==> config.mk <==
export PLATFORM = ihp-sg13g2
export DESIGN_NAME = fht_adc_loader_flat
export DESIGN_NICKNAME = d
export VERILOG_FILES = /design/src/rtl/fht_adc_loader_if.sv /design/src/rtl/fht_adc_loader.sv /design/src/flat_wrapper.sv
export SDC_FILE = /design/constraint.sdc
export NUM_CORES = 1
export LEC_CHECK = 0
export ABC_CLOCK_PERIOD_IN_PS = 1130
export BUFFER_PORTS_ARGS = -buffer_cell sg13g2_buf_2
export CAP_MARGIN = 20
export CORE_ASPECT_RATIO = 0.8
export CORE_MARGIN = 35
export CORE_UTILIZATION = 30
export DETAILED_ROUTE_END_ITERATION = 16
export SLEW_MARGIN = 40
export SYNTH_ARGS = -nofsm -noshare
export SYNTH_HDL_FRONTEND = slang
export SYNTH_SLANG_ARGS = --single-unit
==> constraint.sdc <==
create_clock -name iCLK -period 1.13 [get_ports iCLK]
set_input_delay 0.113 -clock iCLK [delete_from_list [all_inputs] [get_ports iCLK]]
set_output_delay 0.113 -clock iCLK [all_outputs]
set_load 0.02 [all_outputs]
==> src/rtl/fht_adc_loader_if.sv <==
// ADC-to-FHT loader bus: sample stream, FHT handshake and banked RAM write port.
// Macro FHT_LOADER_BIAS_EN adds the iBIAS input.
interface fht_adc_loader_if #(
  parameter int unsigned D_BIT = 16,
  parameter int unsigned A_BIT = 8,
  parameter int unsigned B_BIT = 2
);
  logic                      iARM;
  logic                      iVALID;
  logic [D_BIT-2:0]          iSAMPLE;
  logic                      iFHT_RDY;
`ifdef FHT_LOADER_BIAS_EN
  logic [D_BIT-2:0]          iBIAS;
`endif
  logic [A_BIT-1:0]          oADDR_WR;
  logic [D_BIT-1:0]          oDATA;
  logic [(1 << B_BIT)-1:0]   oWE;
  logic                      oFHT_START;
  logic                      oBUSY;
  logic                      oFRAME_DONE;
  logic                      oOVERRUN;

  modport slave (
    input  iARM, iVALID, iSAMPLE, iFHT_RDY,
`ifdef FHT_LOADER_BIAS_EN
    input  iBIAS,
`endif
    output oADDR_WR, oDATA, oWE, oFHT_START, oBUSY, oFRAME_DONE, oOVERRUN
  );

  modport master (
    output iARM, iVALID, iSAMPLE, iFHT_RDY,
`ifdef FHT_LOADER_BIAS_EN
    output iBIAS,
`endif
    input  oADDR_WR, oDATA, oWE, oFHT_START, oBUSY, oFRAME_DONE, oOVERRUN
  );
endinterface

==> src/rtl/fht_adc_loader.sv <==
// Captures one frame of ADC samples into bit-reversed RAM banks, kicks the FHT and waits for it.
// Optional macro FHT_LOADER_BIAS_EN: subtract iBIAS from each sample before the write.
module fht_adc_loader #(
  parameter int unsigned D_BIT = 16,
  parameter int unsigned A_BIT = 8,
  parameter int unsigned B_BIT = 2
) (
  input logic             iCLK,
  input logic             iRESET,
  fht_adc_loader_if.slave bus
);
  localparam int unsigned N_BANK = 1 << B_BIT;
  localparam int unsigned CNT_W  = A_BIT + B_BIT;
  localparam int unsigned S_BIT  = D_BIT - 1;

  typedef enum logic [1:0] {IDLE, FILL, KICK, WAIT_FHT} state_t;

  state_t              state;
  logic [CNT_W-1:0]    k;
  logic                rdy_low_seen;
  logic [A_BIT-1:0]    addr_q;
  logic [D_BIT-1:0]    data_q;
  logic [N_BANK-1:0]   we_q;
  logic                start_q;
  logic                busy_q;
  logic                done_q;
  logic                overrun_q;

  logic [B_BIT-1:0]    bank_rev_c;
  logic [N_BANK-1:0]   we_onehot_c;
  logic [D_BIT-1:0]    sample_ext_c;
  logic [D_BIT-1:0]    word_c;
  logic                k_last_c;

  // Bank select is the bit-reversed upper counter field; sample is sign-extended (minus bias).
  always_comb begin
    bank_rev_c = '0;
    for (int unsigned i = 0; i < B_BIT; i++) begin
      bank_rev_c[i] = k[CNT_W-1-i];
    end
    we_onehot_c  = N_BANK'(1) << bank_rev_c;
    sample_ext_c = {bus.iSAMPLE[S_BIT-1], bus.iSAMPLE};
`ifdef FHT_LOADER_BIAS_EN
    word_c = sample_ext_c - {bus.iBIAS[S_BIT-1], bus.iBIAS};
`else
    word_c = sample_ext_c;
`endif
    k_last_c = (k == {CNT_W{1'b1}});
  end

  always_ff @(posedge iCLK or negedge iRESET) begin
    if (!iRESET) begin
      state        <= IDLE;
      k            <= '0;
      rdy_low_seen <= 1'b0;
      addr_q       <= '0;
      data_q       <= '0;
      we_q         <= '0;
      start_q      <= 1'b0;
      busy_q       <= 1'b0;
      done_q       <= 1'b0;
      overrun_q    <= 1'b0;
    end else begin
      we_q    <= '0;
      start_q <= 1'b0;
      done_q  <= 1'b0;
      case (state)
        IDLE: begin
          if (bus.iARM) begin
            state     <= FILL;
            k         <= '0;
            overrun_q <= 1'b0;
            busy_q    <= 1'b1;
          end
        end
        FILL: begin
          if (bus.iVALID) begin
            addr_q <= k[A_BIT-1:0];
            data_q <= word_c;
            we_q   <= we_onehot_c;
            k      <= k + CNT_W'(1);
            if (k_last_c) begin
              state <= KICK;
            end
          end
        end
        KICK: begin
          start_q      <= 1'b1;
          rdy_low_seen <= 1'b0;
          state        <= WAIT_FHT;
          if (bus.iVALID) begin
            overrun_q <= 1'b1;
          end
        end
        WAIT_FHT: begin
          if (bus.iVALID) begin
            overrun_q <= 1'b1;
          end
          // Only a low-to-high transition seen after the kick counts as completion.
          if (!bus.iFHT_RDY) begin
            rdy_low_seen <= 1'b1;
          end else if (rdy_low_seen) begin
            done_q <= 1'b1;
            busy_q <= 1'b0;
            state  <= IDLE;
          end
        end
        default: begin
          state  <= IDLE;
          busy_q <= 1'b0;
        end
      endcase
    end
  end

  assign bus.oADDR_WR    = addr_q;
  assign bus.oDATA       = data_q;
  assign bus.oWE         = we_q;
  assign bus.oFHT_START  = start_q;
  assign bus.oBUSY       = busy_q;
  assign bus.oFRAME_DONE = done_q;
  assign bus.oOVERRUN    = overrun_q;
endmodule

==> src/flat_wrapper.sv <==
// flat-port wrapper written by rule: the top's interface ports become plain ports
module fht_adc_loader_flat 
#(
  parameter int unsigned D_BIT = 16,
  parameter int unsigned A_BIT = 8,
  parameter int unsigned B_BIT = 2
)
  (iCLK, iRESET, bus_iARM, bus_iVALID, bus_iSAMPLE, bus_iFHT_RDY, bus_oADDR_WR, bus_oDATA, bus_oWE, bus_oFHT_START, bus_oBUSY, bus_oFRAME_DONE, bus_oOVERRUN);
  fht_adc_loader_if #(.D_BIT(D_BIT), .A_BIT(A_BIT), .B_BIT(B_BIT)) bus_i ();
  input logic iCLK;
  input logic iRESET;
  input wire logic [$bits(bus_i.iARM)-1:0] bus_iARM;
  input wire logic [$bits(bus_i.iVALID)-1:0] bus_iVALID;
  input wire logic [$bits(bus_i.iSAMPLE)-1:0] bus_iSAMPLE;
  input wire logic [$bits(bus_i.iFHT_RDY)-1:0] bus_iFHT_RDY;
  output wire logic [$bits(bus_i.oADDR_WR)-1:0] bus_oADDR_WR;
  output wire logic [$bits(bus_i.oDATA)-1:0] bus_oDATA;
  output wire logic [$bits(bus_i.oWE)-1:0] bus_oWE;
  output wire logic [$bits(bus_i.oFHT_START)-1:0] bus_oFHT_START;
  output wire logic [$bits(bus_i.oBUSY)-1:0] bus_oBUSY;
  output wire logic [$bits(bus_i.oFRAME_DONE)-1:0] bus_oFRAME_DONE;
  output wire logic [$bits(bus_i.oOVERRUN)-1:0] bus_oOVERRUN;
  assign bus_i.iARM = bus_iARM;
  assign bus_i.iVALID = bus_iVALID;
  assign bus_i.iSAMPLE = bus_iSAMPLE;
  assign bus_i.iFHT_RDY = bus_iFHT_RDY;
  assign bus_oADDR_WR = bus_i.oADDR_WR;
  assign bus_oDATA = bus_i.oDATA;
  assign bus_oWE = bus_i.oWE;
  assign bus_oFHT_START = bus_i.oFHT_START;
  assign bus_oBUSY = bus_i.oBUSY;
  assign bus_oFRAME_DONE = bus_i.oFRAME_DONE;
  assign bus_oOVERRUN = bus_i.oOVERRUN;
  fht_adc_loader #(.D_BIT(D_BIT), .A_BIT(A_BIT), .B_BIT(B_BIT)) u_core (.iCLK(iCLK), .iRESET(iRESET), .bus(bus_i));
endmodule
# == Word-level counts from Yosys, hierarchy flattened ==
# Index checks and enable logic that the tools add are counted.
# word_totals
regBits,44
wordCells,59
# op_classes
addsub,1
eq_ne,11
n_shift,1
mux,24
reduce_logical,12
# ops
op,n
$mux W10,2
$pmux W10 S2,1
$add A10 B1 Y10 const B,1
$eq A10 B10 Y1 const B,1
$mux W1,10
$mux W2,5
$mux W4,2
$ne A2 B2 Y1 const B,4
$pmux W2 S4,1
$reduce_bool A2 Y1,4
$ne A2 B1 Y1 const B,3
$pmux W1 S2,3
$reduce_and A3 Y1,2
$reduce_and A5 Y1,1
$eq A2 B2 Y1 const B,2
$reduce_and A2 Y1,2
$reduce_and A4 Y1,1
$shl A1 B2 Y4 const A,1
$eq A2 B1 Y1 const B,1
$logic_not A2 Y1,1
$reduce_or A2 Y1,1

# == Longest topological paths before layout ==
# Gate-level depths: netlist of the first run.
# depth
depth_word,4
mapped_depth,6
mapped_depth_nobuf,4

# == Least setup slack after synthesis of the first run ==
# Ideal clock, no wire load.
# synth_timing
path_kind,flip-flop to flip-flop
startpoint,register u_core.k[2]
endpoint,register u_core.k[9]
setup_time_ps,127
t_arrival_ps,916
required_time_ps,1003
setup_slack_ps,87
stages_incl_launch_ff,6
period_less_slack_ps,1043
path_cell_list,dfrbpq_1 -> and4_1 -> buf_8 -> nand4_1 -> or4_1 -> o21ai_1
# synth_between
elab_chain_len,3
# synth_rtl
element,line,text
"start, declared",fht_adc_loader.sv:19,logic [CNT_W-1:0] k;
"start signal, assigned",fht_adc_loader.sv:81,k <= k + CNT_W'(1);
$add A10 B1 Y10,fht_adc_loader.sv:81,
$mux W10,fht_adc_loader.sv:77,if (bus.iVALID) begin
$pmux W10 S2,fht_adc_loader.sv:67,case (state)
# No other way between the ends. The select of a mux whose other input is x is not followed.
# A chain may end at the register's enable or synchronous reset.

# == Worst setup path after layout of the first run ==
# Same ends and word-level chain as after synthesis.

==> results of run 1 <==
[path summary, 6_finish.rpt]
path                                          end  cells past startpoint
setup / recovery                      u_core.k[9]                      5
hold / removal               u_core.bus.oDATA[10]                      2
setup reg to reg                      u_core.k[9]                      5
hold reg to reg                 u_core.bus.oWE[0]                      1
max in group asynchronous       u_core.bus.oWE[1]                      3
min in group asynchronous  u_core.bus.oADDR_WR[2]                      1
[flip-flops by register name, indices dropped and copies added (netlist names)]
| signal | count |
|---|---|
| u_core.bus.oADDR_WR | 8 |
| u_core.bus.oFRAME_DONE | 1 |
| u_core.rdy_low_seen | 1 |
| u_core.bus.oDATA | 15 |
| u_core.k | 10 |
| u_core.bus.oWE | 4 |
| u_core.bus.oBUSY | 1 |
| u_core.bus.oFHT_START | 1 |
| u_core.state | 2 |
| u_core.bus.oOVERRUN | 1 |
[power by group]
group / internal [W] / switching, W
clock network: 0.000303 / 0.000331
logic: 0.000205 / 0.000230
registers: 0.00235 / 0.0000981
total: 0.00285 / 0.000658
[synth_stat cells]
cell type  count
mux2_2         1
o21ai_1       17
nand3_1        5
a22oi_1        3
nor2_2         1
dfrbpq_1      44
a21o_1         5
nand2b_1       2
buf_8          2
nand3b_1       2
inv_1          8
or4_1          1
buf_1          4
nor3_1         6
buf_2          1
and2_2         1
nor2_1         9
a21oi_1        4
nor2b_1        1
nand2_1       10
and3_1         1
and4_1         1
and2_1         1
nand4_1        1
mux2_1        22
[area by class of cell]
cell class,instances,area (um2)
multi-input combinational,94,1080
fill,674,6632
timing repair buffer,73,649.6
inverter,8,43.55
clock buffer,9,130.6
sequential,44,2156
clock inverter,4,21.77
[layer usage]
layer   vias up  GRT usage
Metal2      566    0.05842
Metal5        -          0
Metal1      730          -
Metal4        0          0
Metal3        9    0.05948
[kinds of logic (layout without fill, tap and decap cells)]
group           count (synthesis)  count (layout)
flops                          44              44
simple gates                   42              42
compound gates                 29              29
mux                            23              23
buf+inv                        15              94
[what timing repair did]
item / 4_1_cts / 5_1_grt
setup buffers: 0 / 1
setup endpoints to repair: 0 / 4
gates resized for setup: 0 / 0
[metrics by stage]
stage | cell area, um2 | hold WS, ns
floorplan | 3364 | 0.2100
global route | 4081 | 0.04343
finish | 4081 | 0.07419
global placement | 3914 | 0.2603
detailed placement | 3914 | 0.2616
CTS | 4066 | 0.06145
==> flow_summary.yaml, run 1 <==
clock_tree:
  cts.sinks: 44
  path_clk_slew_ns: 0.04
  cts_max_path_buffers: 2
  insertion_delay_ns: 0.23
  cts_hold_buf: 0
  cts_buffers: 9
  root_buffer: "buf_4"
  tritoncts: "done"
  htreeDepth: 3
setup_path:
  end_kind: "flop"
  slowest_stage: "dfrbpq_1"
  startpoint_type: "flop"
  crit_family: "simple AND/OR/NAND/NOR gates"
  critPathBufInv: 1
  required_ns: 1.23
  reg2reg_slack_ns: 0.06
  path_cells: "and4_1, nand4_1, buf_4, or4_1, o21ai_1"
  crit_type: "reg -> reg"
  r2r_start: "u_core.k[2]"
  critical_path.max_fanout: 6
  crit_path_max_incr_delay_ns: 0.24
  setup.worst_path.start: "u_core.k[2]"
  worstPathArrival_ns: 1.17
floorplan:
  coreArea_um2: 10710
  die-area_um2: 31030
  io_pins: 52
  die_w_um: 188.4
  taps: 0
  start_util: 0.3140
  std_cell_rows: 24
  fp.dieH_um: 164.7
hold_path:
  holdCritPathClass: "in -> reg"
  hold_start: "bus_iSAMPLE[10]"
logic_synthesis:
  seq_area_frac_synth: 0.6408
  synth_comb_area_leader: "multiplexers"
  synth_top_cell_area_share: 0.6408
  yosysUniqueCellTypes: 25
  syn_avg_cell_area_um2: 21.99
  synth_area_leaders: "dfrbpq_1, mux2_1, o21ai_1"
  synth_xor_area_frac: 0
  synthSimpleGateAreaFrac: 0.1111
  ys_ff_latch: 44
  synth_cells: 153
  synth_fp_nets: 173
  synth_area_um2: 3364
  muxShareOfSynthArea: 0.1246
  synth_compound_area_frac: 0.08519
  yosys_warnings: 1
  yosysTopAreaCell: "dfrbpq_1"
detailed_routing:
  avgRoutedWirePerCell_um: 29.01
  num_vias: 1305
  top_layer: "Metal4"
  drt_iter0_drc: 34
  wirelength_um: 6730
  metal3_length_um: 3547
  final_antenna_net_count: 0
  wirelength_metal2_um: 3147
  route.detailed.drc: 0
  wl_metal4_um: 35
  via_per_inst: 5.625
  first_pass_iters: 4
cells_and_area:
  fin_nets: 250
  syn_to_final_growth_pct: 21.31
  final_common_cell: "buf_2"
  final_cells: 232
  layout_common_cells: "buf_2, dfrbpq_1, mux2_1"
  utilization: 0.3809
  drive_gt1_frac: 0.2888
  diodes: 0
power_and_ir_drop:
  finalPower_w: 0.003513
  worst_ir_drop_vdd_v: 0.007504
  power_leakage_nw: 435.6
  power.density_nw_per_um2: 860.9
global_route:
  grt_max_degree: 9
  antenna_found_initial: 0
  grt_use_total: 0.02959
  grt_first_pass_wirelength_um: 9691
  first_global_vias: 1395
  grt-ovfl-total: 0
placed_design:
  io_buffers: 51
  preCtsSetupSlack_ns: 0.04028
  finalWeightedCongestion: 0.5223
  dp_cells: 218
  place_hpwl_um: 5471
timing:
  tightest_slew_ns: 0.2221
  tns_ns: 0
  finClkSkew_ns: 0.003379
  fin_crit_ns: 1.066
  hold_viol_final: 0
  post-route-period-util: 0.9430
  drv_fanout: 0
  finalWorstSetupSlack_ns: 0.06444
  max_freq_mhz: 938.5
  rsz0062_at_grt: "no"
  maxSlewHeadroom: 0.9114
  setup_viol: 0
  drv_slew: 0
flow_run:
  maxCapViolCount: 0
outcome:
  status: "finished, final reports clean"
(Power assumes the default switching activity.)
==> run 2, diff against run 1 <==
ABC_CLOCK_PERIOD_IN_PS = 1000   (was 1130)
CORE_MARGIN = 20   (was 35)
clock period = 1 ns   (was 1.13 ns; I/O delays follow)
==> run 2 against run 1 <==
Effect of this change:
- routed wire length is 8.3% lower
- critical path type unchanged
- utilization is 0.85 points higher
- combinational power is 29% higher
- sequential power is 12% higher
- clock power is 23% higher
- register-to-register slack worse by 0.06 ns
- worst hold slack worse by 0.018 ns
- global-route usage is 1.1 points higher
==> flow_summary.yaml, run 2 (synthesis results as in run 1) <==
timing:
  finalWorstSetupSlack_ns: 0.004244
  post-route-period-util: 0.9958
  drv_slew: 0
  tightest_slew_ns: 0.2355
  drv_fanout: 0
  fin_crit_ns: 0.9958
  max_freq_mhz: 1004
  hold_ws_ns: 0.05646
  rsz0062_at_grt: "yes"
  setup_viol: 0
  maxSlewHeadroom: 0.9061
  finClkSkew_ns: 0.007163
  hold_viol_final: 0
power_and_ir_drop:
  power_leakage_nw: 430.9
  p_int_w: 0.003298
  worst_ir_drop_vdd_v: 0.01067
  clkPwrFrac: 0.192
  power.density_nw_per_um2: 978.1
  switchingPower_w: 0.0007819
  switching_share: 0.1916
  seq_power_share: 0.671
  combPwrFrac: 0.138
  finalPower_w: 0.004080
detailed_routing:
  first_pass_iters: 3
  via_per_inst: 5.587
  avgRoutedWirePerCell_um: 25.49
  wl_metal4_um: 66
  num_vias: 1352
  wirelength_metal2_um: 2870
  metal3_length_um: 3233
  route.detailed.drc: 0
  final_antenna_net_count: 0
  drt_iter0_drc: 71
  wirelength_um: 6169
global_route:
  grt_first_pass_wirelength_um: 9165
  first_global_vias: 1440
  grt_use_total: 0.04036
  grt-ovfl-total: 0
  grt_max_degree: 9
  antenna_found_initial: 0
placed_design:
  finalWeightedCongestion: 0.4909
  place_hpwl_um: 4735
  preCtsSetupSlack_ns: -0.005034
  io_buffers: 51
outcome:
  status: "finished, final reports clean"
floorplan:
  die_w_um: 158.4
  io_pins: 52
  fp.dieH_um: 134.7
  start_util: 0.3140
  die-area_um2: 21340
  coreArea_um2: 10710
  std_cell_rows: 24
  taps: 0
clock_tree:
  cts_max_path_buffers: 2
  htreeDepth: 3
  cts.sinks: 44
  tritoncts: "done"
  insertion_delay_ns: 0.23
  path_clk_slew_ns: 0.05
  cts_buffers: 9
  root_buffer: "buf_4"
cells_and_area:
  fin_nets: 257
  multi_input_area_um2: 1087
  syn_to_final_growth_pct: 24.00
  diodes: 0
  seq_area_um2: 2165
  largest_reg_flops: 15
  drive_gt1_frac: 0.3058
  final_common_cell: "buf_2"
  fillers: 675
  layout_common_cells: "buf_2, dfrbpq_1, buf_1"
hold_path:
  holdCritPathClass: "in -> reg"
setup_path:
  crit_type: "reg -> reg"
  critPathBufInv: 1
  crit_path_max_incr_delay_ns: 0.19
  path_cells: "and4_1, nand4_1, buf_2, o21ai_1, nand2b_1"
  slowest_stage: "dfrbpq_2"
  critical_path.max_fanout: 5
  required_ns: 1.12
  end_kind: "flop"
  worstPathArrival_ns: 1.11
  crit_family: "simple AND/OR/NAND/NOR gates"
  startpoint_type: "flop"
flow_run:
  maxCapViolCount: 0
-- run 2: path summary, 6_finish.rpt --
kind / cells after the start / to / slack, ns / from
max: 5 / u_core.state[0] / 0.004 / u_core.k[3]
min: 2 / u_core.bus.oDATA[12] / 0.06 / bus_iSAMPLE[12]
max reg2reg: 5 / u_core.state[0] / 0.004 / u_core.k[3]
min reg2reg: 1 / u_core.bus.oWE[0] / 0.28 / u_core.k[8]
max in group asynchronous: 2 / u_core.bus.oADDR_WR[3] / 0.60 / iRESET
min in group asynchronous: 1 / u_core.k[7] / 0.10 / iRESET
-- run 2: metrics by stage --
step / area (um2) / utilization / cells / TNS (ns)
floorplan: 3371 / - / 153 / -0.01428
global placement: 3930 / 0.3669 / 219 / 0
detailed placement: 3930 / 0.3669 / 219 / -0.005034
CTS: 4113 / 0.3840 / 236 / 0
global route: 4171 / 0.3894 / 242 / -0.1547
finish: 4171 / 0.3894 / 242 / 0
-- run 2: layout make-up --
cell class              instances  share of cell area
repair buffers                 80              0.1683
inverters                       8             0.01044
clock inverters                 4            0.005220
multi-input cells              94              0.2605
flip-flops and latches         44              0.5189
clock buffers                  12             0.03654
-- run 2: worst register-to-register path: cells and delay by family (launching register included) --
family / cells / stage delay, ns
simple gates: 3 / 0.44
compound gates: 1 / 0.12
flops: 1 / 0.19
buf+inv: 1 / 0.14
-- run 2: timing repair --
action / in CTS / in global routing
hold buffers: 0 / 0
pin swaps: 1 / 4
setup buffers: 1 / 6
resized for setup: 1 / 3
setup endpoints to repair: 2 / 24
-- run 2: per-layer routing --
layer   vias up  share of wire  GRT usage
Metal1      738              -          -
Metal2      596           0.47    0.08086
Metal3       18           0.52    0.08008
Metal4        0          0.011          0
Metal5        -              0          0
-- run 2: power groups by stage --
stage	logic, W	clock network [W]	registers [W]
after floorplan	0.000188	0	0.00287
after global placement	0.000519	0	0.00278
after detailed placement	0.000524	0	0.00279
after CTS	0.000528	0.000809	0.00276
after global routing	0.000612	0.000879	0.00275
final	0.000562	0.000782	0.00274
==> run 3, diff against run 2 <==
PLACE_DENSITY_LB_ADDON = 0.3   (was unset)
==> run 3 against run 2 <==
Effect of this change:
- combinational power shrank 3.7%
- worst setup slack gained 0.041 ns
- global-route usage shrank 0.085 points
- fmax grew 4.3%
- count of clock-buffer cells in the layout shrank 1
- total power shrank 1.1%
- routed wire length shrank 3.5%
- non-clock buffer count shrank 4
- first-iteration DRC count shrank 55%
==> flow_summary.yaml, run 3 (synthesis results as in run 1) <==
cells_and_area:
  fillers: 679
  seq_area_um2: 2163
  utilization: 0.3867
  diodes: 0
  layout_common_cells: "buf_2, dfrbpq_1, mux2_1"
  drive_gt1_frac: 0.3165
  syn_to_final_growth_pct: 23.14
  multi_input_area_um2: 1083
  fin_nets: 253
  design_area_um2: 4142
  largest_reg_flops: 15
  final_common_cell: "buf_2"
hold_path:
  hold_start: "bus_iSAMPLE[3]"
  holdCritPathClass: "in -> reg"
power_and_ir_drop:
  finalPower_w: 0.004033
  clkPwrFrac: 0.186
  power.density_nw_per_um2: 973.6
  p_int_w: 0.003282
  worst_ir_drop_vdd_v: 0.01070
  switchingPower_w: 0.0007503
  combPwrFrac: 0.134
  seq_power_share: 0.680
  switching_share: 0.1860
  power_leakage_nw: 430.8
timing:
  tightest_slew_ns: 0.2067
  maxSlewHeadroom: 0.9176
  drv_slew: 0
  setup_viol: 0
  max_freq_mhz: 1047
  post-route-period-util: 0.9548
  drv_fanout: 0
  fin_crit_ns: 0.9548
  finClkSkew_ns: 0.006063
  finalWorstSetupSlack_ns: 0.04519
  hold_viol_final: 0
global_route:
  grt-ovfl-total: 0
  grt_max_degree: 9
  antenna_found_initial: 0
  grt_first_pass_wirelength_um: 8935
  grt_use_total: 0.03951
  first_global_vias: 1390
setup_path:
  setup.worst_path.start: "u_core.k[3]"
  startpoint_type: "flop"
  slowest_stage: "dfrbpq_2"
  reg2reg_slack_ns: 0.05
  path_cells: "and4_1, buf_1, nand3_1, a21o_1, a21o_1"
  crit_path_max_incr_delay_ns: 0.20
  end_kind: "flop"
  crit_type: "reg -> reg"
  critPathBufInv: 1
  critPathMostFrequentCell: "a21o_1"
  crit_family: "simple AND/OR/NAND/NOR gates"
  r2r_start: "u_core.k[3]"
  critical_path.max_fanout: 4
  required_ns: 1.12
  worstPathArrival_ns: 1.07
clock_tree:
  root_buffer: "buf_4"
  insertion_delay_ns: 0.23
  cts.sinks: 44
  cts_buffers: 9
  htreeDepth: 3
  cts_hold_buf: 0
  path_clk_slew_ns: 0.05
  tritoncts: "done"
  cts_max_path_buffers: 2
floorplan:
  start_util: 0.3140
  taps: 0
  die_w_um: 158.4
  coreArea_um2: 10710
  std_cell_rows: 24
  io_pins: 52
  fp.dieH_um: 134.7
  die-area_um2: 21340
outcome:
  status: "finished, final reports clean"
detailed_routing:
  top_layer: "Metal4"
  drt_iter0_drc: 32
  final_antenna_net_count: 0
  num_vias: 1304
  first_pass_iters: 4
  avgRoutedWirePerCell_um: 25.13
  metal3_length_um: 2969
  wirelength_metal2_um: 2939
  route.detailed.drc: 0
  wl_metal4_um: 45
  wirelength_um: 5955
  via_per_inst: 5.502
placed_design:
  place_hpwl_um: 4670
  io_buffers: 51
  finalWeightedCongestion: 0.5274
  placed_cell_area_um2: 3955
  preCtsSetupSlack_ns: 0.002365
flow_run:
  maxCapViolCount: 0
[run 3: timing repair]
action | CTS | global route
endpoints found under the setup margin | 1 | 5
gates resized for setup | 1 | 1
setup buffers | 0 | 2
pin swaps | 0 | 2
[run 3: per-stage QoR]
step	hold slack, ns	cells	setup TNS, ns
after CTS	0.04379	235	0
final	0.05587	237	0
after global routing	0.02486	237	-0.005685
after floorplan	0.1970	153	-0.01428
after global placement	0.2569	220	0
after detailed placement	0.2653	220	0
[run 3: path summary, 6_finish.rpt]
check | end | depth (start not counted)
max in group asynchronous | u_core.bus.oDATA[0] | 3
worst min-delay path | u_core.bus.oDATA[3] | 2
worst max register to register | u_core.k[7] | 5
worst max-delay path | u_core.k[7] | 5
min in group asynchronous | u_core.bus.oADDR_WR[4] | 1
worst min register to register | u_core.bus.oWE[0] | 1
[run 3: worst register-to-register path: stages (launching register included)]
cell and delay [ns]:
dfrbpq_2 0.20, and4_1 0.19, buf_1 0.09, nand3_1 0.11, a21o_1 0.14, a21o_1 0.11
[run 3: metal layers]
metal | up-vias | global-route usage
Metal1 | 737 | -
Metal2 | 559 | 0.08670
Metal3 | 8 | 0.07251
Metal4 | 0 | 0
Metal5 | - | 0
[run 3: power by group through the flow]
stage	sequential, W	clock (W)	combinational [W]
floorplan	0.00287	0	0.000188
global placement	0.00277	0	0.000539
detailed placement	0.00277	0	0.000543
CTS	0.00275	0.000774	0.000544
global route	0.00276	0.000842	0.000596
finish	0.00274	0.000751	0.000541
[run 3: layout make-up]
cell class / instances / area share
clock buffers: 11 / 0.03504
clock inverters: 4 / 0.005256
inverters: 8 / 0.01051
multi-input cells: 94 / 0.2615
flip-flops and latches: 44 / 0.5221
repair buffers: 76 / 0.1656
